File: src/rtl/spi_tx_pkg.sv
// Shared state encoding, default timing and counter helpers
// for the SPI transmit source.
package spi_tx_pkg;

   typedef enum logic [2:0] {
      S_IDLE,
      S_SETUP,
      S_SHIFT,
      S_HOLD,
      S_GAP
   } state_e;

   localparam int          DEF_DATA_W    = 16;
   localparam int          DEF_CLK_DIV   = 4;
   localparam int          DEF_CS_SETUP  = 2;
   localparam int          DEF_CS_HOLD   = 2;
   localparam int          DEF_GAP       = 4;
   localparam logic [15:0] DEF_INIT_WORD = 16'hA5A5;

   localparam int CNT_W = 16;

   // Terminal value of a counter that runs n cycles starting at zero.
   function automatic logic [CNT_W-1:0] last(input int n);
      return CNT_W'(n - 1);
   endfunction

endpackage

File: src/rtl/spi_tx_shifter.sv
// Frame sequencer: chip-select setup, mode-0 bit shifting (MSB first)
// and chip-select hold, started by a one-cycle start/load_word handshake.
module spi_tx_shifter
   import spi_tx_pkg::*;
#(
   parameter int DATA_W   = DEF_DATA_W,
   parameter int CLK_DIV  = DEF_CLK_DIV,
   parameter int CS_SETUP = DEF_CS_SETUP,
   parameter int CS_HOLD  = DEF_CS_HOLD
) (
   input  logic              clk_i,
   input  logic              rst_i,
   input  logic              start_i,
   input  logic [DATA_W-1:0] load_word_i,
   output logic              done_o,
   output logic              cs_o,
   output logic              sclk_o,
   output logic              sdo_o
);

   state_e            state_q;
   logic [CNT_W-1:0]  cnt_q;
   logic [CNT_W-1:0]  bit_q;
   logic [DATA_W-1:0] shreg_q;
   logic              cs_q;
   logic              sclk_q;
   logic              sdo_q;

   // Combinational so the controller enters GAP exactly as chip select rises.
   assign done_o = (state_q == S_HOLD) && (cnt_q == last(CS_HOLD));

   assign cs_o   = cs_q;
   assign sclk_o = sclk_q;
   assign sdo_o  = sdo_q;

   always_ff @(posedge clk_i) begin
      if (rst_i) begin
         state_q <= S_IDLE;
         cnt_q   <= '0;
         bit_q   <= '0;
         shreg_q <= '0;
         cs_q    <= 1'b1;
         sclk_q  <= 1'b0;
         sdo_q   <= 1'b0;
      end else begin
         unique case (state_q)
            S_IDLE: begin
               cs_q   <= 1'b1;
               sclk_q <= 1'b0;
               sdo_q  <= 1'b0;
               if (start_i) begin
                  state_q <= S_SETUP;
                  cnt_q   <= '0;
                  shreg_q <= load_word_i;
                  cs_q    <= 1'b0;
                  sdo_q   <= load_word_i[DATA_W-1];
               end
            end
            S_SETUP: begin
               if (cnt_q == last(CS_SETUP)) begin
                  state_q <= S_SHIFT;
                  cnt_q   <= '0;
                  bit_q   <= '0;
               end else begin
                  cnt_q <= cnt_q + CNT_W'(1);
               end
            end
            S_SHIFT: begin
               if (cnt_q == last(CLK_DIV / 2)) begin
                  sclk_q <= 1'b1;
               end
               if (cnt_q == last(CLK_DIV)) begin
                  sclk_q <= 1'b0;
                  cnt_q  <= '0;
                  if (bit_q == last(DATA_W)) begin
                     state_q <= S_HOLD;
                     sdo_q   <= 1'b0;
                  end else begin
                     bit_q   <= bit_q + CNT_W'(1);
                     shreg_q <= {shreg_q[DATA_W-2:0], 1'b0};
                     sdo_q   <= shreg_q[DATA_W-2];
                  end
               end else begin
                  cnt_q <= cnt_q + CNT_W'(1);
               end
            end
            S_HOLD: begin
               if (cnt_q == last(CS_HOLD)) begin
                  state_q <= S_IDLE;
                  cnt_q   <= '0;
                  cs_q    <= 1'b1;
               end else begin
                  cnt_q <= cnt_q + CNT_W'(1);
               end
            end
            default: begin
               state_q <= S_IDLE;
               cs_q    <= 1'b1;
               sclk_q  <= 1'b0;
               sdo_q   <= 1'b0;
            end
         endcase
      end
   end

endmodule

File: src/rtl/spi_tx_top.sv
// SPI transmit source: streams frames carrying an incrementing word
// while top_valid is high; owns IDLE/GAP control and the word counter.
module spi_tx_top
   import spi_tx_pkg::*;
#(
   parameter int                DATA_W    = DEF_DATA_W,
   parameter int                CLK_DIV   = DEF_CLK_DIV,
   parameter logic [DATA_W-1:0] INIT_WORD = DATA_W'(DEF_INIT_WORD),
   parameter int                CS_SETUP  = DEF_CS_SETUP,
   parameter int                CS_HOLD   = DEF_CS_HOLD,
   parameter int                GAP       = DEF_GAP
) (
   input  logic clk,
   input  logic RSTn,
   input  logic top_valid,
   output logic spi_cs,
   output logic spi_clk,
   output logic spi_data
);

   state_e            state_q;
   logic [CNT_W-1:0]  gap_q;
   logic [DATA_W-1:0] word_q;
   logic [DATA_W-1:0] word_d;
   logic              start;
   logic              done;

   always_comb begin
      start  = (state_q == S_IDLE) && top_valid;
      word_d = word_q + DATA_W'(1);
   end

   // While the shifter walks SETUP/SHIFT/HOLD this FSM parks in S_SETUP.
   always_ff @(posedge clk) begin
      if (RSTn) begin
         state_q <= S_IDLE;
         gap_q   <= '0;
         word_q  <= INIT_WORD;
      end else begin
         unique case (state_q)
            S_IDLE: begin
               if (start) begin
                  state_q <= S_SETUP;
               end
            end
            S_SETUP, S_SHIFT, S_HOLD: begin
               if (done) begin
                  state_q <= S_GAP;
                  gap_q   <= '0;
               end
            end
            S_GAP: begin
               if (gap_q == last(GAP)) begin
                  state_q <= S_IDLE;
                  word_q  <= word_d;
               end else begin
                  gap_q <= gap_q + CNT_W'(1);
               end
            end
            default: state_q <= S_IDLE;
         endcase
      end
   end

   spi_tx_shifter #(
      .DATA_W   (DATA_W),
      .CLK_DIV  (CLK_DIV),
      .CS_SETUP (CS_SETUP),
      .CS_HOLD  (CS_HOLD)
   ) u_shifter (
      .clk_i       (clk),
      .rst_i       (RSTn),
      .start_i     (start),
      .load_word_i (word_q),
      .done_o      (done),
      .cs_o        (spi_cs),
      .sclk_o      (spi_clk),
      .sdo_o       (spi_data)
   );

endmodule

File: config.mk
export PLATFORM = asap7
export DESIGN_NAME = spi_tx_top
export DESIGN_NICKNAME = d
export VERILOG_FILES = /design/src/rtl/spi_tx_pkg.sv /design/src/rtl/spi_tx_shifter.sv /design/src/rtl/spi_tx_top.sv
export SDC_FILE = /design/constraint.sdc
export NUM_CORES = 1
export LEC_CHECK = 0
export BUFFER_PORTS_ARGS = -buffer_cell BUFx2_ASAP7_75t_R
export CORE_MARGIN = 1
export CORE_UTILIZATION = 45
export CORNER = BC
export CTS_BUF_LIST = BUFx4_ASAP7_75t_R BUFx8_ASAP7_75t_R
export DETAILED_ROUTE_END_ITERATION = 12
export MAX_ROUTING_LAYER = M5
export PLACE_DENSITY = 0.69
export SLEW_MARGIN = 10
export SYNTH_ARGS = -nofsm -noshare
export SYNTH_HDL_FRONTEND = slang
export SYNTH_HIERARCHICAL = 1
export SYNTH_MINIMUM_KEEP_SIZE = 0
export SYNTH_SLANG_ARGS = --single-unit
File: constraint.sdc
# times in ps, capacitances in fF
create_clock -name clk -period 230 [get_ports clk]
set_input_delay 23 -clock clk [delete_from_list [all_inputs] [get_ports clk]]
set_output_delay 23 -clock clk [all_outputs]
set_load 0.5 [all_outputs]
File: asap7_excerpts/config.mk
# From asap7/config.mk (excerpt)
# The design's config.mk overrides what is set with ?=.
export DONT_USE_CELLS          = *x1p*_ASAP7* *xp*_ASAP7*
export DONT_USE_CELLS          += SDF* ICG*
export IO_PLACER_H             ?= M4
export IO_PLACER_V             ?= M5
export MIN_ROUTING_LAYER       ?= M2
export MIN_CLK_ROUTING_LAYER   ?= M4
export MAX_ROUTING_LAYER       ?= M7
File: asap7_excerpts/tech.lef
# From asap7/lef/asap7_tech_1x_201209.lef (excerpt)
LAYER M2
  TYPE ROUTING ;
  DIRECTION HORIZONTAL ;
  WIDTH 0.018 ;
  PITCH 0.045 0.036 ;
END M2
LAYER M3
  TYPE ROUTING ;
  DIRECTION VERTICAL ;
  PITCH 0.036 ;
  WIDTH 0.018 ;
END M3
LAYER M4
  TYPE ROUTING ;
  DIRECTION HORIZONTAL ;
  PITCH 0.048 ;
  WIDTH 0.024 ;
END M4
LAYER M5
  TYPE ROUTING ;
  DIRECTION VERTICAL ;
  PITCH 0.048 ;
  WIDTH 0.024 ;
END M5
LAYER M6
  TYPE ROUTING ;
  DIRECTION HORIZONTAL ;
  PITCH 0.064 ;
  WIDTH 0.032 ;
END M6
LAYER M7
  TYPE ROUTING ;
  DIRECTION VERTICAL ;
  PITCH 0.064 ;
  WIDTH 0.032 ;
  TYPE ROUTING ;
  DIRECTION VERTICAL ;
END M7
# From asap7/lef/asap7sc7p5t_28_R_1x_220121a.lef (excerpt)
SITE asap7sc7p5t
  CLASS CORE ;
  SIZE 0.054 BY 0.270 ;
END asap7sc7p5t
File: asap7_excerpts/setRC.tcl
# From asap7/setRC.tcl (excerpt)
# Resistance in kohm and capacitance in fF, per um of wire. Final timing uses extracted values instead.
set_layer_rc -layer M2 -resistance 4.62311E-02 -capacitance 1.84542E-01
set_layer_rc -layer M3 -resistance 3.63251E-02 -capacitance 1.53955E-01
set_layer_rc -layer M4 -resistance 2.03083E-02 -capacitance 1.89434E-01
set_layer_rc -layer M5 -resistance 1.93005E-02 -capacitance 1.71593E-01
set_layer_rc -layer M6 -resistance 1.18619E-02 -capacitance 1.76146E-01
set_layer_rc -layer M7 -resistance 1.25311E-02 -capacitance 1.47030E-01
set_wire_rc -signal -resistance 3.23151E-02 -capacitance 1.73323E-01
set_wire_rc -clock -resistance 5.13971E-02 -capacitance 1.44549E-01
File: asap7_excerpts/cells.lib
/* An excerpt, not the whole library; the values are those that the flow read. It holds, for a
   selection of cell families, the type with the most total area after synthesis (run 1). It also
   covers part of the worst setup path after synthesis (run 1). Delay tables are given for some arcs
   of that path. Further tables are examples, with their first few index points only. All files have
   the units and conditions of the first. Other cells, attributes and tables are omitted. */
/* asap7/lib/NLDM/asap7sc7p5t_AO_RVT_FF_nldm_211120.lib.gz */
library (asap7sc7p5t_AO_RVT_FF_nldm_211120) {
  delay_model : table_lookup;
  capacitive_load_unit (1,ff);
  leakage_power_unit : "1pW";
  time_unit : "1ps";
  voltage_unit : "1V";
  nom_temperature : 0;
  nom_voltage : 0.77;
  operating_conditions (PVT_0P77V_0C) {
    process : 1;
    temperature : 0;
    voltage : 0.77;
  }
  cell (AO21x1_ASAP7_75t_R) {
    area : 0.08748;
    leakage_power () {
      value : 82.0151;
    }
    pin (Y) {
      direction : output;
      function : "(A1 * A2) + (B)";
      max_capacitance : 46.08;
    }
    pin (A1) {
      direction : input;
      capacitance : 0.620008;
      rise_capacitance : 0.620008;
      fall_capacitance : 0.611597;
    }
    pin (A2) {
      direction : input;
      capacitance : 0.634173;
      rise_capacitance : 0.634173;
      fall_capacitance : 0.634001;
    }
    pin (B) {
      direction : input;
      capacitance : 0.634463;
      rise_capacitance : 0.626818;
      fall_capacitance : 0.634463;
    }
  }
}
/* asap7/lib/NLDM/asap7sc7p5t_INVBUF_RVT_FF_nldm_220122.lib.gz */
library (asap7sc7p5t_INVBUF_RVT_FF_nldm_211120) {
  lu_table_template (delay_template_7x7_x1) {
    variable_1 : input_net_transition;
    variable_2 : total_output_net_capacitance;
  }
  cell (BUFx6f_ASAP7_75t_R) {
    area : 0.1458;
    pin (Y) {
      direction : output;
      function : "A";
      max_capacitance : 184.32;
      timing () {
        related_pin : "A";
        timing_sense : positive_unate;
        timing_type : combinational;
        cell_fall (delay_template_7x7_x1) {
          index_1 ("5, 10, 20, 40, 80, 160, 320");
          index_2 ("2.88, 5.76, 11.52, 23.04, 46.08, 92.16, 184.32");
          values ( \
            "11.6621, 13.293, 16.0337, 20.8956, 30.1405, 48.369, 84.7359", \
            "13.3651, 14.9841, 17.745, 22.5971, 31.841, 50.0699, 86.4332", \
            "16.4406, 18.0847, 20.795, 25.6444, 34.9128, 53.1437, 89.5148", \
            "20.8547, 22.59, 25.426, 30.38, 39.6808, 57.9089, 94.2168", \
            "27.0463, 28.9333, 31.9833, 37.1106, 46.4456, 64.7215, 101.006", \
            "35.7222, 37.8226, 41.1084, 46.4533, 55.8543, 74.0139, 110.301", \
            "48.2373, 50.5824, 54.2681, 60.1279, 69.7688, 87.9994, 124.265" \
          );
        }
      }
    }
    pin (A) {
      direction : input;
      capacitance : 1.33316;
      rise_capacitance : 1.33316;
      fall_capacitance : 1.32962;
    }
  }
}
/* asap7/lib/NLDM/asap7sc7p5t_OA_RVT_FF_nldm_211120.lib.gz */
library (asap7sc7p5t_OA_RVT_FF_nldm_211120) {
  cell (OAI21x1_ASAP7_75t_R) {
    area : 0.11664;
    leakage_power () {
      value : 91.5746;
    }
    pin (Y) {
      direction : output;
      function : "(!A1 * !A2) + (!B)";
      max_capacitance : 46.08;
    }
    pin (A1) {
      direction : input;
      capacitance : 1.23921;
      rise_capacitance : 1.23921;
      fall_capacitance : 1.22492;
    }
    pin (A2) {
      direction : input;
      capacitance : 1.07892;
      rise_capacitance : 1.07761;
      fall_capacitance : 1.07892;
    }
    pin (B) {
      direction : input;
      capacitance : 1.37889;
      rise_capacitance : 1.37827;
      fall_capacitance : 1.37889;
    }
  }
}
/* asap7/lib/NLDM/asap7sc7p5t_SIMPLE_RVT_FF_nldm_211120.lib.gz */
library (asap7sc7p5t_SIMPLE_RVT_FF_nldm_250407) {
  lu_table_template (delay_template_7x7) {
    variable_1 : input_net_transition;
    variable_2 : total_output_net_capacitance;
  }
  cell (AND4x1_ASAP7_75t_R) {
    area : 0.10206;
    pin (Y) {
      direction : output;
      function : "(A * B * C * D)";
      max_capacitance : 46.08;
      timing () {
        related_pin : "C";
        timing_sense : positive_unate;
        timing_type : combinational;
        cell_rise (delay_template_7x7) {
          index_1 ("5, 10, 20, 40, 80, 160, 320");
          index_2 ("0.72, 1.44, 2.88, 5.76, 11.52, 23.04, 46.08");
          values ( \
            "21.228, 24.1138, 28.9572, 37.3467, 52.886, 83.1932, 143.601", \
            "21.9798, 24.868, 29.7015, 38.0986, 53.6316, 83.9564, 144.355", \
            "23.4164, 26.2972, 31.1271, 39.5331, 55.0666, 85.3881, 145.799", \
            "25.615, 28.5882, 33.5261, 42.048, 57.6613, 87.979, 148.364", \
            "29.1102, 32.1489, 37.1619, 45.7675, 61.5482, 92.0354, 152.426", \
            "34.3787, 37.5717, 42.7477, 51.4943, 67.2519, 97.8454, 158.496", \
            "41.9928, 45.6135, 51.1884, 60.309, 76.4172, 107.058, 167.746" \
          );
        }
      }
    }
    pin (A) {
      direction : input;
      capacitance : 0.65759;
      rise_capacitance : 0.656388;
      fall_capacitance : 0.65759;
    }
    pin (B) {
      direction : input;
      capacitance : 0.613859;
      rise_capacitance : 0.613859;
      fall_capacitance : 0.603316;
    }
    pin (C) {
      direction : input;
      capacitance : 0.612111;
      rise_capacitance : 0.612111;
      fall_capacitance : 0.600632;
    }
    pin (D) {
      direction : input;
      capacitance : 0.630056;
      rise_capacitance : 0.630056;
      fall_capacitance : 0.617848;
    }
  }
  cell (NOR2x1_ASAP7_75t_R) {
    area : 0.08748;
    cell_leakage_power : 45.8729;
    leakage_power () {
      value : 45.8729;
    }
    pin (Y) {
      direction : output;
      function : "(!A * !B)";
      max_capacitance : 46.08;
      timing () {
        related_pin : "B";
        timing_sense : negative_unate;
        timing_type : combinational;
        cell_rise (delay_template_7x7) {
          index_1 ("5, 10, 20, 40, 80, 160, 320");
          index_2 ("0.72, 1.44, 2.88, 5.76, 11.52, 23.04, 46.08");
          values ( \
            "5.97304, 7.93538, 11.7201, 19.1487, 33.8854, 63.3077, 122.093", \
            "7.35075, 9.4301, 13.2457, 20.7021, 35.4657, 64.9064, 123.721", \
            "9.11875, 11.9025, 16.3684, 23.8618, 38.6546, 68.128, 126.977", \
            "11.4874, 15.1058, 20.9371, 30.0901, 45.1159, 74.5354, 133.43", \
            "14.5919, 19.3293, 27.0275, 39.0425, 57.5385, 87.6138, 146.398", \
            "18.7822, 24.9336, 34.8863, 50.7146, 75.1764, 112.421, 172.605", \
            "24.3169, 32.3296, 45.2711, 65.9873, 98.0907, 147.468, 222.148" \
          );
        }
      }
    }
    pin (A) {
      direction : input;
      capacitance : 1.08944;
      rise_capacitance : 1.05275;
      fall_capacitance : 1.08944;
    }
    pin (B) {
      direction : input;
      capacitance : 1.10419;
      rise_capacitance : 1.10419;
      fall_capacitance : 1.10223;
    }
  }
}
/* asap7/lib/NLDM/asap7sc7p5t_SEQ_RVT_FF_nldm_220123.lib */
library (asap7sc7p5t_SEQ_RVT_FF_nldm_220123) {
  power_lut_template (passive_power_template_7x1) {
    variable_1 : input_transition_time;
  }
  cell (DFFHQNx1_ASAP7_75t_R) {
    area : 0.2916;
    leakage_power () {
      value : 150.698;
    }
    pin (QN) {
      direction : output;
      function : "IQN";
      max_capacitance : 46.08;
    }
    pin (CLK) {
      direction : input;
      capacitance : 0.52201;
      rise_capacitance : 0.517449;
      fall_capacitance : 0.52201;
      internal_power () {
        when : "(!D * !QN)";
        fall_power (passive_power_template_7x1) {
          index_1 ("5, 10, 20");
          values ( \
            "0.729938, 0.724046, 0.718802" \
          );
        }
      }
    }
    pin (D) {
      direction : input;
      capacitance : 0.62135;
      rise_capacitance : 0.62135;
      fall_capacitance : 0.619256;
    }
    ff (IQN,IQNN) {
      clocked_on : "CLK";
      next_state : "!D";
    }
  }
}
Cells and area after synthesis (run 1), for the excerpt's cell types
{"cell_type": "DFFHQNx1", "count": 86, "area_um2": 25.078}
{"cell_type": "AO21x1", "count": 44, "area_um2": 3.849}
{"cell_type": "OAI21x1", "count": 31, "area_um2": 3.616}
{"cell_type": "NOR2x1", "count": 33, "area_um2": 2.887}
{"cell_type": "AND4x1", "count": 13, "area_um2": 1.327}
{"cell_type": "BUFx6f", "count": 5, "area_um2": 0.729}
{"cell_type": "types not in the excerpt (29)", "count": 295, "area_um2": 28.125}
{"cell_type": "total", "count": 507, "area_um2": 65.610}

Worst setup path after synthesis (run 1), arc by arc
Ideal clock, no wire load.
{"block": "synth_path_start", "path_type": "register -> register", "launch_clk_at_ps": 0.0}
{"cell_type": "DFFHQNx1", "arc": "CLK->QN", "edge_in_out": "rise->rise", "in_slew_ps": 0.0, "fanout": 4, "load_fF": 3.37, "cell_delay_ps": 42.5}
{"cell_type": "AND4x1", "arc": "C->Y", "edge_in_out": "rise->rise", "in_slew_ps": 28.6, "fanout": 2, "load_fF": 1.24, "cell_delay_ps": 26.5}
{"cell_type": "AND4x2", "arc": "B->Y", "edge_in_out": "rise->rise", "in_slew_ps": 13.8, "fanout": 4, "load_fF": 2.96, "cell_delay_ps": 30.2}
{"cell_type": "NAND2x1", "arc": "A->Y", "edge_in_out": "rise->fall", "in_slew_ps": 16.8, "fanout": 3, "load_fF": 2.28, "cell_delay_ps": 11.0}
{"cell_type": "OR2x2", "arc": "B->Y", "edge_in_out": "fall->fall", "in_slew_ps": 14.1, "fanout": 3, "load_fF": 2.34, "cell_delay_ps": 20.5}
{"cell_type": "NOR2x1", "arc": "B->Y", "edge_in_out": "fall->rise", "in_slew_ps": 10.3, "fanout": 2, "load_fF": 1.29, "cell_delay_ps": 9.1}
{"cell_type": "INVx1", "arc": "A->Y", "edge_in_out": "rise->fall", "in_slew_ps": 14.5, "fanout": 3, "load_fF": 1.83, "cell_delay_ps": 10.0}
{"cell_type": "OR4x1", "arc": "C->Y", "edge_in_out": "fall->fall", "in_slew_ps": 12.4, "fanout": 1, "load_fF": 0.65, "cell_delay_ps": 26.0}
{"cell_type": "OA21x2", "arc": "A2->Y", "edge_in_out": "fall->fall", "in_slew_ps": 9.6, "fanout": 1, "load_fF": 0.69, "cell_delay_ps": 16.9}
{"cell_type": "BUFx3", "arc": "A->Y", "edge_in_out": "fall->fall", "in_slew_ps": 6.9, "fanout": 7, "load_fF": 7.01, "cell_delay_ps": 18.2}
{"cell_type": "BUFx6f", "arc": "A->Y", "edge_in_out": "fall->fall", "in_slew_ps": 14.8, "fanout": 10, "load_fF": 7.83, "cell_delay_ps": 17.4}
{"cell_type": "OAI21x1", "arc": "A2->Y", "edge_in_out": "fall->rise", "in_slew_ps": 10.2, "fanout": 1, "load_fF": 0.44, "cell_delay_ps": 8.1}
{"cell_type": "OA211x2", "arc": "B->Y", "edge_in_out": "rise->rise", "in_slew_ps": 11.9, "fanout": 1, "load_fF": 0.62, "cell_delay_ps": 19.8}
{"block": "synth_path_end", "arrival_time_ps": 256.2, "required_ps": 214.8, "slack_ps": -41.4}

==> results of run 1 <==
sequential cells by signal (all words and copies together) (netlist names):
name,flops
u_shifter/state_q,2
u_shifter/sclk_o,1
state_q,2
u_shifter/bit_q,16
u_shifter/sdo_o,1
gap_q,16
u_shifter/cs_o,1
u_shifter/cnt_q,16
word_q,16
u_shifter/shreg_q,15
placed cells by master, fill, tap and decap left out, drive strengths merged, types with 17 or more instances in the layout:
cell type / netlist / final
NAND2: 28 / 28
DFFHQN: 86 / 86
AOI21: 22 / 22
OA21: 16 / 17
OR4: 18 / 18
AND3: 21 / 21
NOR2: 33 / 33
OR3: 30 / 30
INV: 45 / 52
AND2: 19 / 19
BUF: 26 / 72
OAI21: 31 / 31
AO21: 46 / 46
cells in the mapped netlist:
cell	instances
DFFHQNx1	86
INVx1	45
AO21x1	44
NOR2x1	33
OAI21x1	31
OR3x1	30
NAND2x1	27
AOI21x1	22
AND3x1	21
AND2x2	18
OR4x1	18
BUFx2	16
OA21x2	16
OA211x2	14
AND4x1	13
OR2x2	12
AND5x1	8
NOR3x1	8
XOR2x2	7
BUFx3	5
BUFx6f	5
OR5x1	5
XNOR2x2	5
NAND3x1	3
AND4x2	2
AO21x2	2
AOI211x1	2
OR2x4	2
AND2x4	1
AND5x2	1
AO211x2	1
AO221x1	1
AO32x1	1
NAND2x2	1
OR5x2	1
tightest hold or removal path: stages:
cell,delay (ps)
BUFx2,10
BUFx2,14
OA21x2,17
through the flow:
step,area [sq um],hold WS [ps],instances,power [W]
after global routing,73.2,0.0354,649,0.00108
after global placement,71.1,35.8,626,0.000757
final,73.2,2.84,649,0.00105
after detailed placement,71.1,36.4,626,0.000758
after floorplan,65.9,27.0,507,0.000733
after CTS,73.0,1.28,647,0.00105
repair_timing:
action	in CTS	in global routing
endpoints found under the setup margin	15	18
pin swaps	9	6
setup buffers	2	2
cloned	1	0
gates resized for setup	2	2
hold buffers	2	0
hold endpoints to repair	3	0
power by group through the flow:
stage / clock network [W] / registers (W) / logic (W)
final: 0.000308 / 0.000599 / 0.000142
after detailed placement: 0 / 0.000621 / 0.000137
after CTS: 0.000315 / 0.000599 / 0.000140
after global routing: 0.000331 / 0.000599 / 0.000149
after floorplan: 0 / 0.000620 / 0.000113
after global placement: 0 / 0.000621 / 0.000136
kinds of logic (layout without fill, tap and decap cells):
| family | Yosys count | after routing |
|---|---|---|
| buffers and inverters | 71 | 124 |
| AND/OR/NAND/NOR | 204 | 204 |
| XOR/XNOR | 12 | 12 |
| AO/OA/AOI/OAI | 134 | 135 |
| flip-flops | 86 | 86 |
area by class of cell:
class                   count  area, sq um
flip-flops and latches     86         25.1
multi-input cells         351         36.5
clock inverters             7        0.481
clock buffers               9        0.919
fillers                   701         69.8
inverters                  45         1.98
repair buffers             63         5.70
well taps                  88         2.57
per-layer routing:
metal / vias up / share of wire, % / wire length, um
M1: 1881 / - / -
M2: 2419 / 43 / 457
M3: 108 / 51 / 552
M4: 13 / 4.5 / 48
M5: 0 / 1.3 / 14
M6: 0 / 0 / 0
M7: - / 0 / 0
worst max path at each step:
stage,startpoint,endpoint,slack (ps),cells after the start
2_1_floorplan,u_shifter/cnt_q[11],gap_q[10],-34,12
3_3_place_gp,u_shifter/cnt_q[12],gap_q[14],-21,11
3_5_place_dp,u_shifter/cnt_q[13],gap_q[6],-23,11
4_1_cts,u_shifter/cnt_q[10],gap_q[6],-21,11
5_1_grt,u_shifter/cnt_q[10],gap_q[14],-26,11
6_report,u_shifter/cnt_q[10],gap_q[6],-20,11
==> metrics, run 1 <==
first-pass GRT wire length=1820 um; Simple-Gate Fraction of Synth Area=30.4%; Vias/cell=6.81; via count=4421; GRT Total Usage=9.09%; top post-synthesis cells by area=DFFHQNx1 (38%), AO21x1 (5.9%), OAI21x1 (5.5%); Peak Freq=4000 MHz; reg2reg setup slack=-20 ps; TritonCTS buffer count=9; post-synthesis compound-gate area fraction=21.9%; combinational share of power=13.5%; Crit. End Element=register; Max-slew headroom=79.9%; RR Endpoint=gap_q[6]; Flop pwr share=57.1%; worst path bufs/invs=2; Starting Density=45.9%; net count of the mapped netlist=510; vias in the first global route=4267; H-Tree Depth=3; Worst-Skew Late Latency=49 ps; Worst EP required=271 ps; worst vdd ir=0.00427 V; HP Start=top_valid; share of layout cells above drive strength 1=29.8%; CTS root buf=BUFx4; GR Overflow Total=0; Post-route DRC=0; failing checks=negative setup slack; post-synth top area cell=DFFHQNx1; final setup vio count=15; dpl ws=-23.1 ps; type of origin of the critical path=register; worst path cell trace=AND4x1 -> AND4x2 -> NAND2x2 -> OR2x2 -> NOR2x1 -> INVx2 -> OR4x1 -> OA21x2 -> BUFx6f -> OAI21x1 -> OA211x2; Final min period=250 ps; # IOs=6; FP Rows=44; GR M3 Demand/Resource=14.7%; Net Switching=0.000291 W; Worst Setup Path Type=reg -> reg; reg2reg path depth=11; Final TNS setup=-195 ps; final worst slack=-20.3 ps; slowest CP cell=DFFHQNx1; worst hold path endpoint=state_q[0]; Pins Over Slew Limit=0; Synth Cell Area=65.6 sq um; TritonRoute pass-1 iters=3; #FFs+latches synth=86; CP max FO=7; die extent in x=14.1 um; CP delay by family, top=simple AND/OR/NAND/NOR gates; Clock transition at path regs=20 ps; global routing M2 resource utilization=15.1%; Mean Syn Cell Area=0.129 sq um; final core utilization=51.2%; I/O Buffers=5; antenna diode count=0; initial DRC count=80; largest net degree at the start of global routing=39; max cap viols=0; Reg-to-Reg Start=u_shifter/cnt_q[10]; Clk pwr share=29.4%; Static Leak=49.7 nW; GP Congestion=0.577; CTS tree=done; Clock Path Buffers=2; post-synth top area share=38.2%; Clock Skew=2.85 ps; post-synthesis sequential area ratio=38.2%; Final Hold Viols=0; switching share of power=27.8%; fraction of the mapped netlist area in adder cells=0%; dpl hpwl=789 um; Core ar.=143 sq um; Yosys cell types=35; Final ANT Viol Nets=0; largest family of logic cells by synthesized area=simple AND/OR/NAND/NOR gates; area delta synth->final=11.6%; Mapped Cells=507; Pint=0.000758 W; Tcrit/Tclk final=109%; Data arrival, critical path=291 ps; worst-margin pin slew=64.4 ps; most used routing layer=M2; pwr dens=14300 nW/um^2; die area=198 sq um; HP Class=in -> reg; clock sinks=86; final WL=1070 um; drt wl/cell=1.65 um; Synth Warn #=33; Hold Path Cell Cnt=3; Die Ht=14.1 um; routing usage on M4=2.35%; Final nets=559; Max stage delay on crit path=41 ps; status=complete, but fails checks; XOR/XNOR Fraction of Synth Area=2.93%; RSZ-0062 raised after global routing=yes
Note: power is estimated with default switching activity, not from simulation.
==> run 2: changes to the inputs <==
- REMOVE_ABC_BUFFERS: not set -> 1
==> run 2 against run 1 <==
Against the previous run: the run still ends with negative setup slack unresolved; clock skew is 1.4 ps higher; wire length is 1.6% higher; sequential share of layout area is 0.13 points lower; power is 3.3% higher; core utilization is 0.19 points higher; critical endpoint unchanged; hold slack better by 2.2 ps; flip-flop and latch count stayed put; global-route usage is 0.059 points higher; combinational power hardly changed; largest power group unchanged; first-iteration DRC count is 25% higher; count of clock-buffer cells in the layout is 5 higher; clock power is 12% higher.
==> metrics, run 2 (same netlist as run 1, synthesis figures left out) <==
Worst-Skew Late Latency=49 ps (about the same); Starting Density=45.9% (unchanged); Data arrival, critical path=292 ps (was 291 ps); GR Overflow Total=0 (unchanged); final worst slack=-21.2 ps (was -20.3 ps); pwr dens=14700 nW/um^2 (was 14300 nW/um^2); Hold Path Cell Cnt=3 (unchanged); Pwr Total=0.00108 W (was 0.00105 W); status=complete, but fails checks (unchanged); commonest cells after routing, fill and taps aside=DFFHQNx1 (86), BUFx3 (53), INVx1 (44), AO21x1 (44), NOR2x1 (33) (was DFFHQNx1 (86), BUFx3 (51), INVx1 (44), AO21x1 (44), NOR2x1 (33)); GRT Total Usage=9.15% (was 9.09%); reg2reg path depth=11 (unchanged); Final ANT Viol Nets=0 (unchanged); Final TNS setup=-205 ps (was -195 ps); Crit. End Element=register (unchanged); TritonRoute pass-1 iters=3 (unchanged); antenna diode count=0 (unchanged); most common cell after layout, fill and taps aside=DFFHQNx1 (unchanged); HP Start=top_valid (unchanged); Final nets=560 (was 559); GP Congestion=0.545 (was 0.577); HP Class=in -> reg (unchanged); Clock transition at path regs=17 ps (was 20 ps); H-Tree Depth=3 (unchanged); clock sinks=86 (unchanged); Reg-to-Reg Start=u_shifter/cnt_q[12] (was u_shifter/cnt_q[10]); Final min period=251 ps (was 250 ps); Worst EP required=271 ps (about the same); I/O Buffers=5 (unchanged); Clock Skew=4.23 ps (was 2.85 ps); Clock Path Buffers=2 (unchanged); Static Leak=50.2 nW (was 49.7 nW); Tcrit/Tclk final=109% (about the same); via count=4475 (was 4421); RSZ-0062 raised after global routing=yes (unchanged); Final Hold Viols=0 (unchanged); type of origin of the critical path=register (unchanged); FP Rows=44 (unchanged); largest net degree at the start of global routing=29 (was 39); die extent in x=14.1 um (unchanged); hold slack final=5.05 ps (was 2.84 ps); Die Ht=14.1 um (unchanged); Peak Freq=3980 MHz (was 4000 MHz); share of layout cells above drive strength 1=29.9% (was 29.8%); CTS tree=done (unchanged); max cap viols=0 (unchanged); final setup vio count=15 (unchanged); failing checks=negative setup slack (unchanged); RR Endpoint=gap_q[6] (unchanged); worst-margin pin slew=64.2 ps (was 64.4 ps); Worst Setup Path Type=reg -> reg (unchanged); worst hold path endpoint=state_q[0] (unchanged); dpl ws=-34.6 ps (was -23.1 ps); worst vdd ir=0.00362 V (was 0.00427 V); # IOs=6 (unchanged); Core ar.=143 sq um (unchanged); die area=198 sq um (unchanged); final core utilization=51.4% (was 51.2%); reg2reg setup slack=-21 ps (was -20 ps); Vias/cell=6.90 (was 6.81); CTS root buf=BUFx4 (unchanged); first-pass GRT wire length=1820 um (about the same); dpl hpwl=766 um (was 789 um); drt wl/cell=1.68 um (was 1.65 um); final WL=1090 um (was 1070 um); initial DRC count=100 (was 80); Post-route DRC=0 (unchanged); vias in the first global route=4153 (was 4267); Pins Over Slew Limit=0 (unchanged); Max-slew headroom=79.9% (about the same); TritonCTS buffer count=9 (unchanged); area delta synth->final=12.1% (was 11.6%); CP max FO=7 (unchanged)
## run 2: worst max-delay path by stage
stage / startpoint / end / slack (ps) / depth (start not counted)
after CTS: u_shifter/cnt_q[13] / gap_q[6] / -22 / 11
after detailed placement: u_shifter/cnt_q[11] / gap_q[6] / -35 / 11
after global placement: u_shifter/cnt_q[12] / gap_q[6] / -32 / 11
final: u_shifter/cnt_q[12] / gap_q[6] / -21 / 11
after global routing: u_shifter/cnt_q[12] / gap_q[6] / -28 / 11
after floorplan: u_shifter/cnt_q[4] / gap_q[5] / -40 / 10
## run 2: layout make-up
class	count	area, sq um
Sequential cell	86	25.1
Inverter	45	1.98
Fill cell	703	69.5
Clock inverter	1	0.0583
Timing Repair Buffer	64	5.73
Tap cell	88	2.57
Clock buffer	14	1.57
Multi-Input combinational cell	351	36.5
## run 2: worst max-delay path, cell delays in order, from the launching register on
cell and delay [ps]:
DFFHQNx1 41, AND4x1 27, AND4x2 32, NAND2x2 7
OR2x2 18, NOR2x1 11, INVx2 8, OR4x1 26
OA21x2 24, BUFx6f 18, OAI21x1 8, OA211x2 21
## run 2: what timing repair did
item,4_1_cts,5_1_grt
hold buffers,2,0
pin swaps,22,9
setup buffers,5,4
endpoints found under the setup margin,15,23
gates cloned,1,0
hold endpoints to repair,4,0
gates resized for setup,1,5
## run 2: routing by layer
layer  GRT usage, %  routed length [um]  vias up
M4             2.33                  45       17
M7                -                   0        -
M5             1.82                  17        0
M1                -                   -     1882
M2             15.4                 463     2463
M6                -                   0        0
M3             14.5                 564      113
## run 2: per-stage QoR
stage               instance area [sq um]  cells
floorplan                            63.3    481
global placement                     70.6    622
detailed placement                   70.6    622
CTS                                  73.0    645
global route                         73.5    649
finish                               73.5    649
## run 2: where the power goes
group          internal [W]  switching [W]
Clock              0.000164       0.000181
Combinational     0.0000614      0.0000773
Sequential         0.000587      0.0000135
==> run 3: changes to the inputs <==
- CTS_CLUSTER_DIAMETER: not set -> 25
- PLACE_DENSITY: 0.69 -> not set
- clock period: 230 -> 280 ps (I/O delays scaled with it)
==> run 3 against run 2 <==
Against the previous run: the run now ends clean; die area unchanged; register-to-register slack improved by 30 ps; wire length fell by 3.0%; clock power is 22% lower; count of clock-buffer cells in the layout fell by 5; final cell count down 6.5%; largest cell class unchanged; setup slack gained 30 ps.
==> metrics, run 3 (same netlist as run 1, synthesis figures left out) <==
initial DRC count=98 (was 100); TritonRoute pass-1 iters=2 (was 3); first-pass GRT wire length=1810 um (was 1820 um); Clock Path Buffers=2 (unchanged); # IOs=6 (unchanged); Starting Density=45.9% (unchanged); H-Tree Depth=3 (unchanged); Design Area, Final=69.3 sq um (was 73.5 sq um); pwr dens=12400 nW/um^2 (was 14700 nW/um^2); Final Non-Filler Cells=607 (was 649); CP max FO=15 (was 7); Die Ht=14.1 um (unchanged); CTS root buf=BUFx4 (unchanged); TritonCTS buffer count=9 (unchanged); dpl hpwl=748 um (was 766 um); most common cell after layout, fill and taps aside=DFFHQNx1 (unchanged); hold slack final=7.45 ps (was 5.05 ps); GR Overflow Total=0 (unchanged); Vias/cell=6.93 (was 6.90); area delta synth->final=5.56% (was 12.1%); die area=198 sq um (unchanged); type of origin of the critical path=register (unchanged); Post-DP Area=67.7 sq um (was 70.6 sq um); Post-route DRC=0 (unchanged); Data arrival, critical path=320 ps (was 292 ps); status=complete, no violations (was complete, but fails checks); antenna diode count=0 (unchanged); Final min period=271 ps (was 251 ps); share of layout cells above drive strength 1=23.3% (was 29.9%); die extent in x=14.1 um (unchanged); final WL=1060 um (was 1090 um); CP startpoint=u_shifter/cnt_q[10] (was u_shifter/cnt_q[12]); Clock Skew=3.54 ps (was 4.23 ps); Max-slew headroom=70.3% (was 79.9%); GP Congestion=0.556 (was 0.545); Reg-to-Reg Start=u_shifter/cnt_q[10] (was u_shifter/cnt_q[12]); max cap viols=0 (unchanged); final core utilization=48.4% (was 51.4%); most frequent cell on the critical path=OR4x1; dpl cells=590 (was 622); Pins Over Slew Limit=0 (unchanged); Max stage delay on crit path=46 ps (was 41 ps); Worst Setup Path Type=reg -> reg (unchanged); FP Rows=44 (unchanged); worst-margin pin slew=95.2 ps (was 64.2 ps); I/O Buffers=5 (unchanged); RSZ-0062 raised after global routing=no (was yes); HP Class=in -> reg (unchanged); via count=4209 (was 4475); largest net degree at the start of global routing=39 (was 29); Tcrit/Tclk final=96.8% (was 109%); worst path cell trace=AND4x1 -> AND4x2 -> NAND2x1 -> OR2x2 -> NOR2x1 -> INVx1 -> OR4x1 -> OA21x2 -> BUFx6f -> OR4x1 -> AND3x1 (was AND4x1 -> AND4x2 -> NAND2x2 -> OR2x2 -> NOR2x1 -> INVx2 -> OR4x1 -> OA21x2 -> BUFx6f -> OAI21x1 -> OA211x2); CTS resizes=0 (was 1); Final nets=517 (was 560); HP Start=top_valid (unchanged); worst vdd ir=0.00331 V (was 0.00362 V); Multi-input gate area=36.2 sq um (was 36.5 sq um); Final Hold Viols=0 (unchanged); CTS tree=done (unchanged); Crit. End Element=register (unchanged); Final ANT Viol Nets=0 (unchanged); fill count=739 (was 703); Core ar.=143 sq um (unchanged); Clock transition at path regs=20 ps (was 17 ps); Worst-Skew Late Latency=49 ps (about the same); final setup vio count=0 (was 15); commonest cells after routing, fill and taps aside=DFFHQNx1 (86), INVx1 (45), AO21x1 (44), NOR2x1 (33), OAI21x1 (31) (was DFFHQNx1 (86), BUFx3 (53), INVx1 (44), AO21x1 (44), NOR2x1 (33)); clock sinks=86 (unchanged); slowest CP cell=DFFHQNx1 (unchanged); drt wl/cell=1.74 um (was 1.68 um); vias in the first global route=4013 (was 4153); Worst EP required=329 ps (was 271 ps); sequential cell area=25.1 sq um (unchanged); Final TNS setup=0 ps (was -205 ps); GRT Total Usage=9.10% (was 9.15%); Peak Freq=3690 MHz (was 3980 MHz); worst path bufs/invs=2 (unchanged); CP delay by family, top=simple AND/OR/NAND/NOR gates (unchanged); Static Leak=43.3 nW (was 50.2 nW)
## run 3: cell types whose count changed in the layout (fill, tap and decap cells not counted), sizes merged
| cell | previous run | this run |
|---|---|---|
| BUF | 78 | 31 |
| INV | 46 | 52 |
| OA21 | 17 | 16 |
## run 3: path summary, 6_finish.rpt
path	endpoint	slack, ps	cells past startpoint
hold reg to reg	u_shifter/shreg_q[13]	36	1
hold / removal	state_q[0]	7	3
setup reg to reg	gap_q[14]	9	11
setup / recovery	gap_q[14]	9	11
## run 3: final cells by class
cell class | count | area share (%)
clock buffer | 9 | 1.33
tap | 88 | 3.71
clock inverter | 7 | 0.863
inverter | 45 | 2.84
multi-input combinational | 350 | 52.3
sequential | 86 | 36.2
timing repair buffer | 22 | 2.74
## run 3: metrics by stage
stage | worst slack, ps | power (W)
6_report | 8.93 | 0.000862
5_1_grt | 1.66 | 0.000889
4_1_cts | 10.2 | 0.000869
3_5_place_dp | 9.25 | 0.000613
3_3_place_gp | 12.8 | 0.000612
2_1_floorplan | 10.1 | 0.000590
## run 3: repair_timing
item / CTS / global route
setup buffers: 0 / 0
hold buffers: 1 / 0
hold endpoints to repair: 1 / 0
## run 3: per-layer routing
metal  GRT usage, %  wire length, um  vias to the layer above
M7                -                0                        -
M6                -                0                        0
M5             1.48               13                        0
M4             2.39               44                       11
M3             14.1              536                      102
M2             16.0              463                     2301
M1                -                -                     1795
## run 3: report_power, final
group / total [W] / internal, W / leakage (nW) / switching (W)
registers: 0.000494 / 0.000481 / 13.8 / 0.0000136
logic: 0.0000990 / 0.0000415 / 28.4 / 0.0000575
clock network: 0.000269 / 0.0000928 / 1.13 / 0.000176
total: 0.000862 / 0.000615 / 43.3 / 0.000247
## run 3: worst min-delay path, cell delays in order
cell	delay, ps
BUFx2	10
BUFx2	14
OA21x2	17
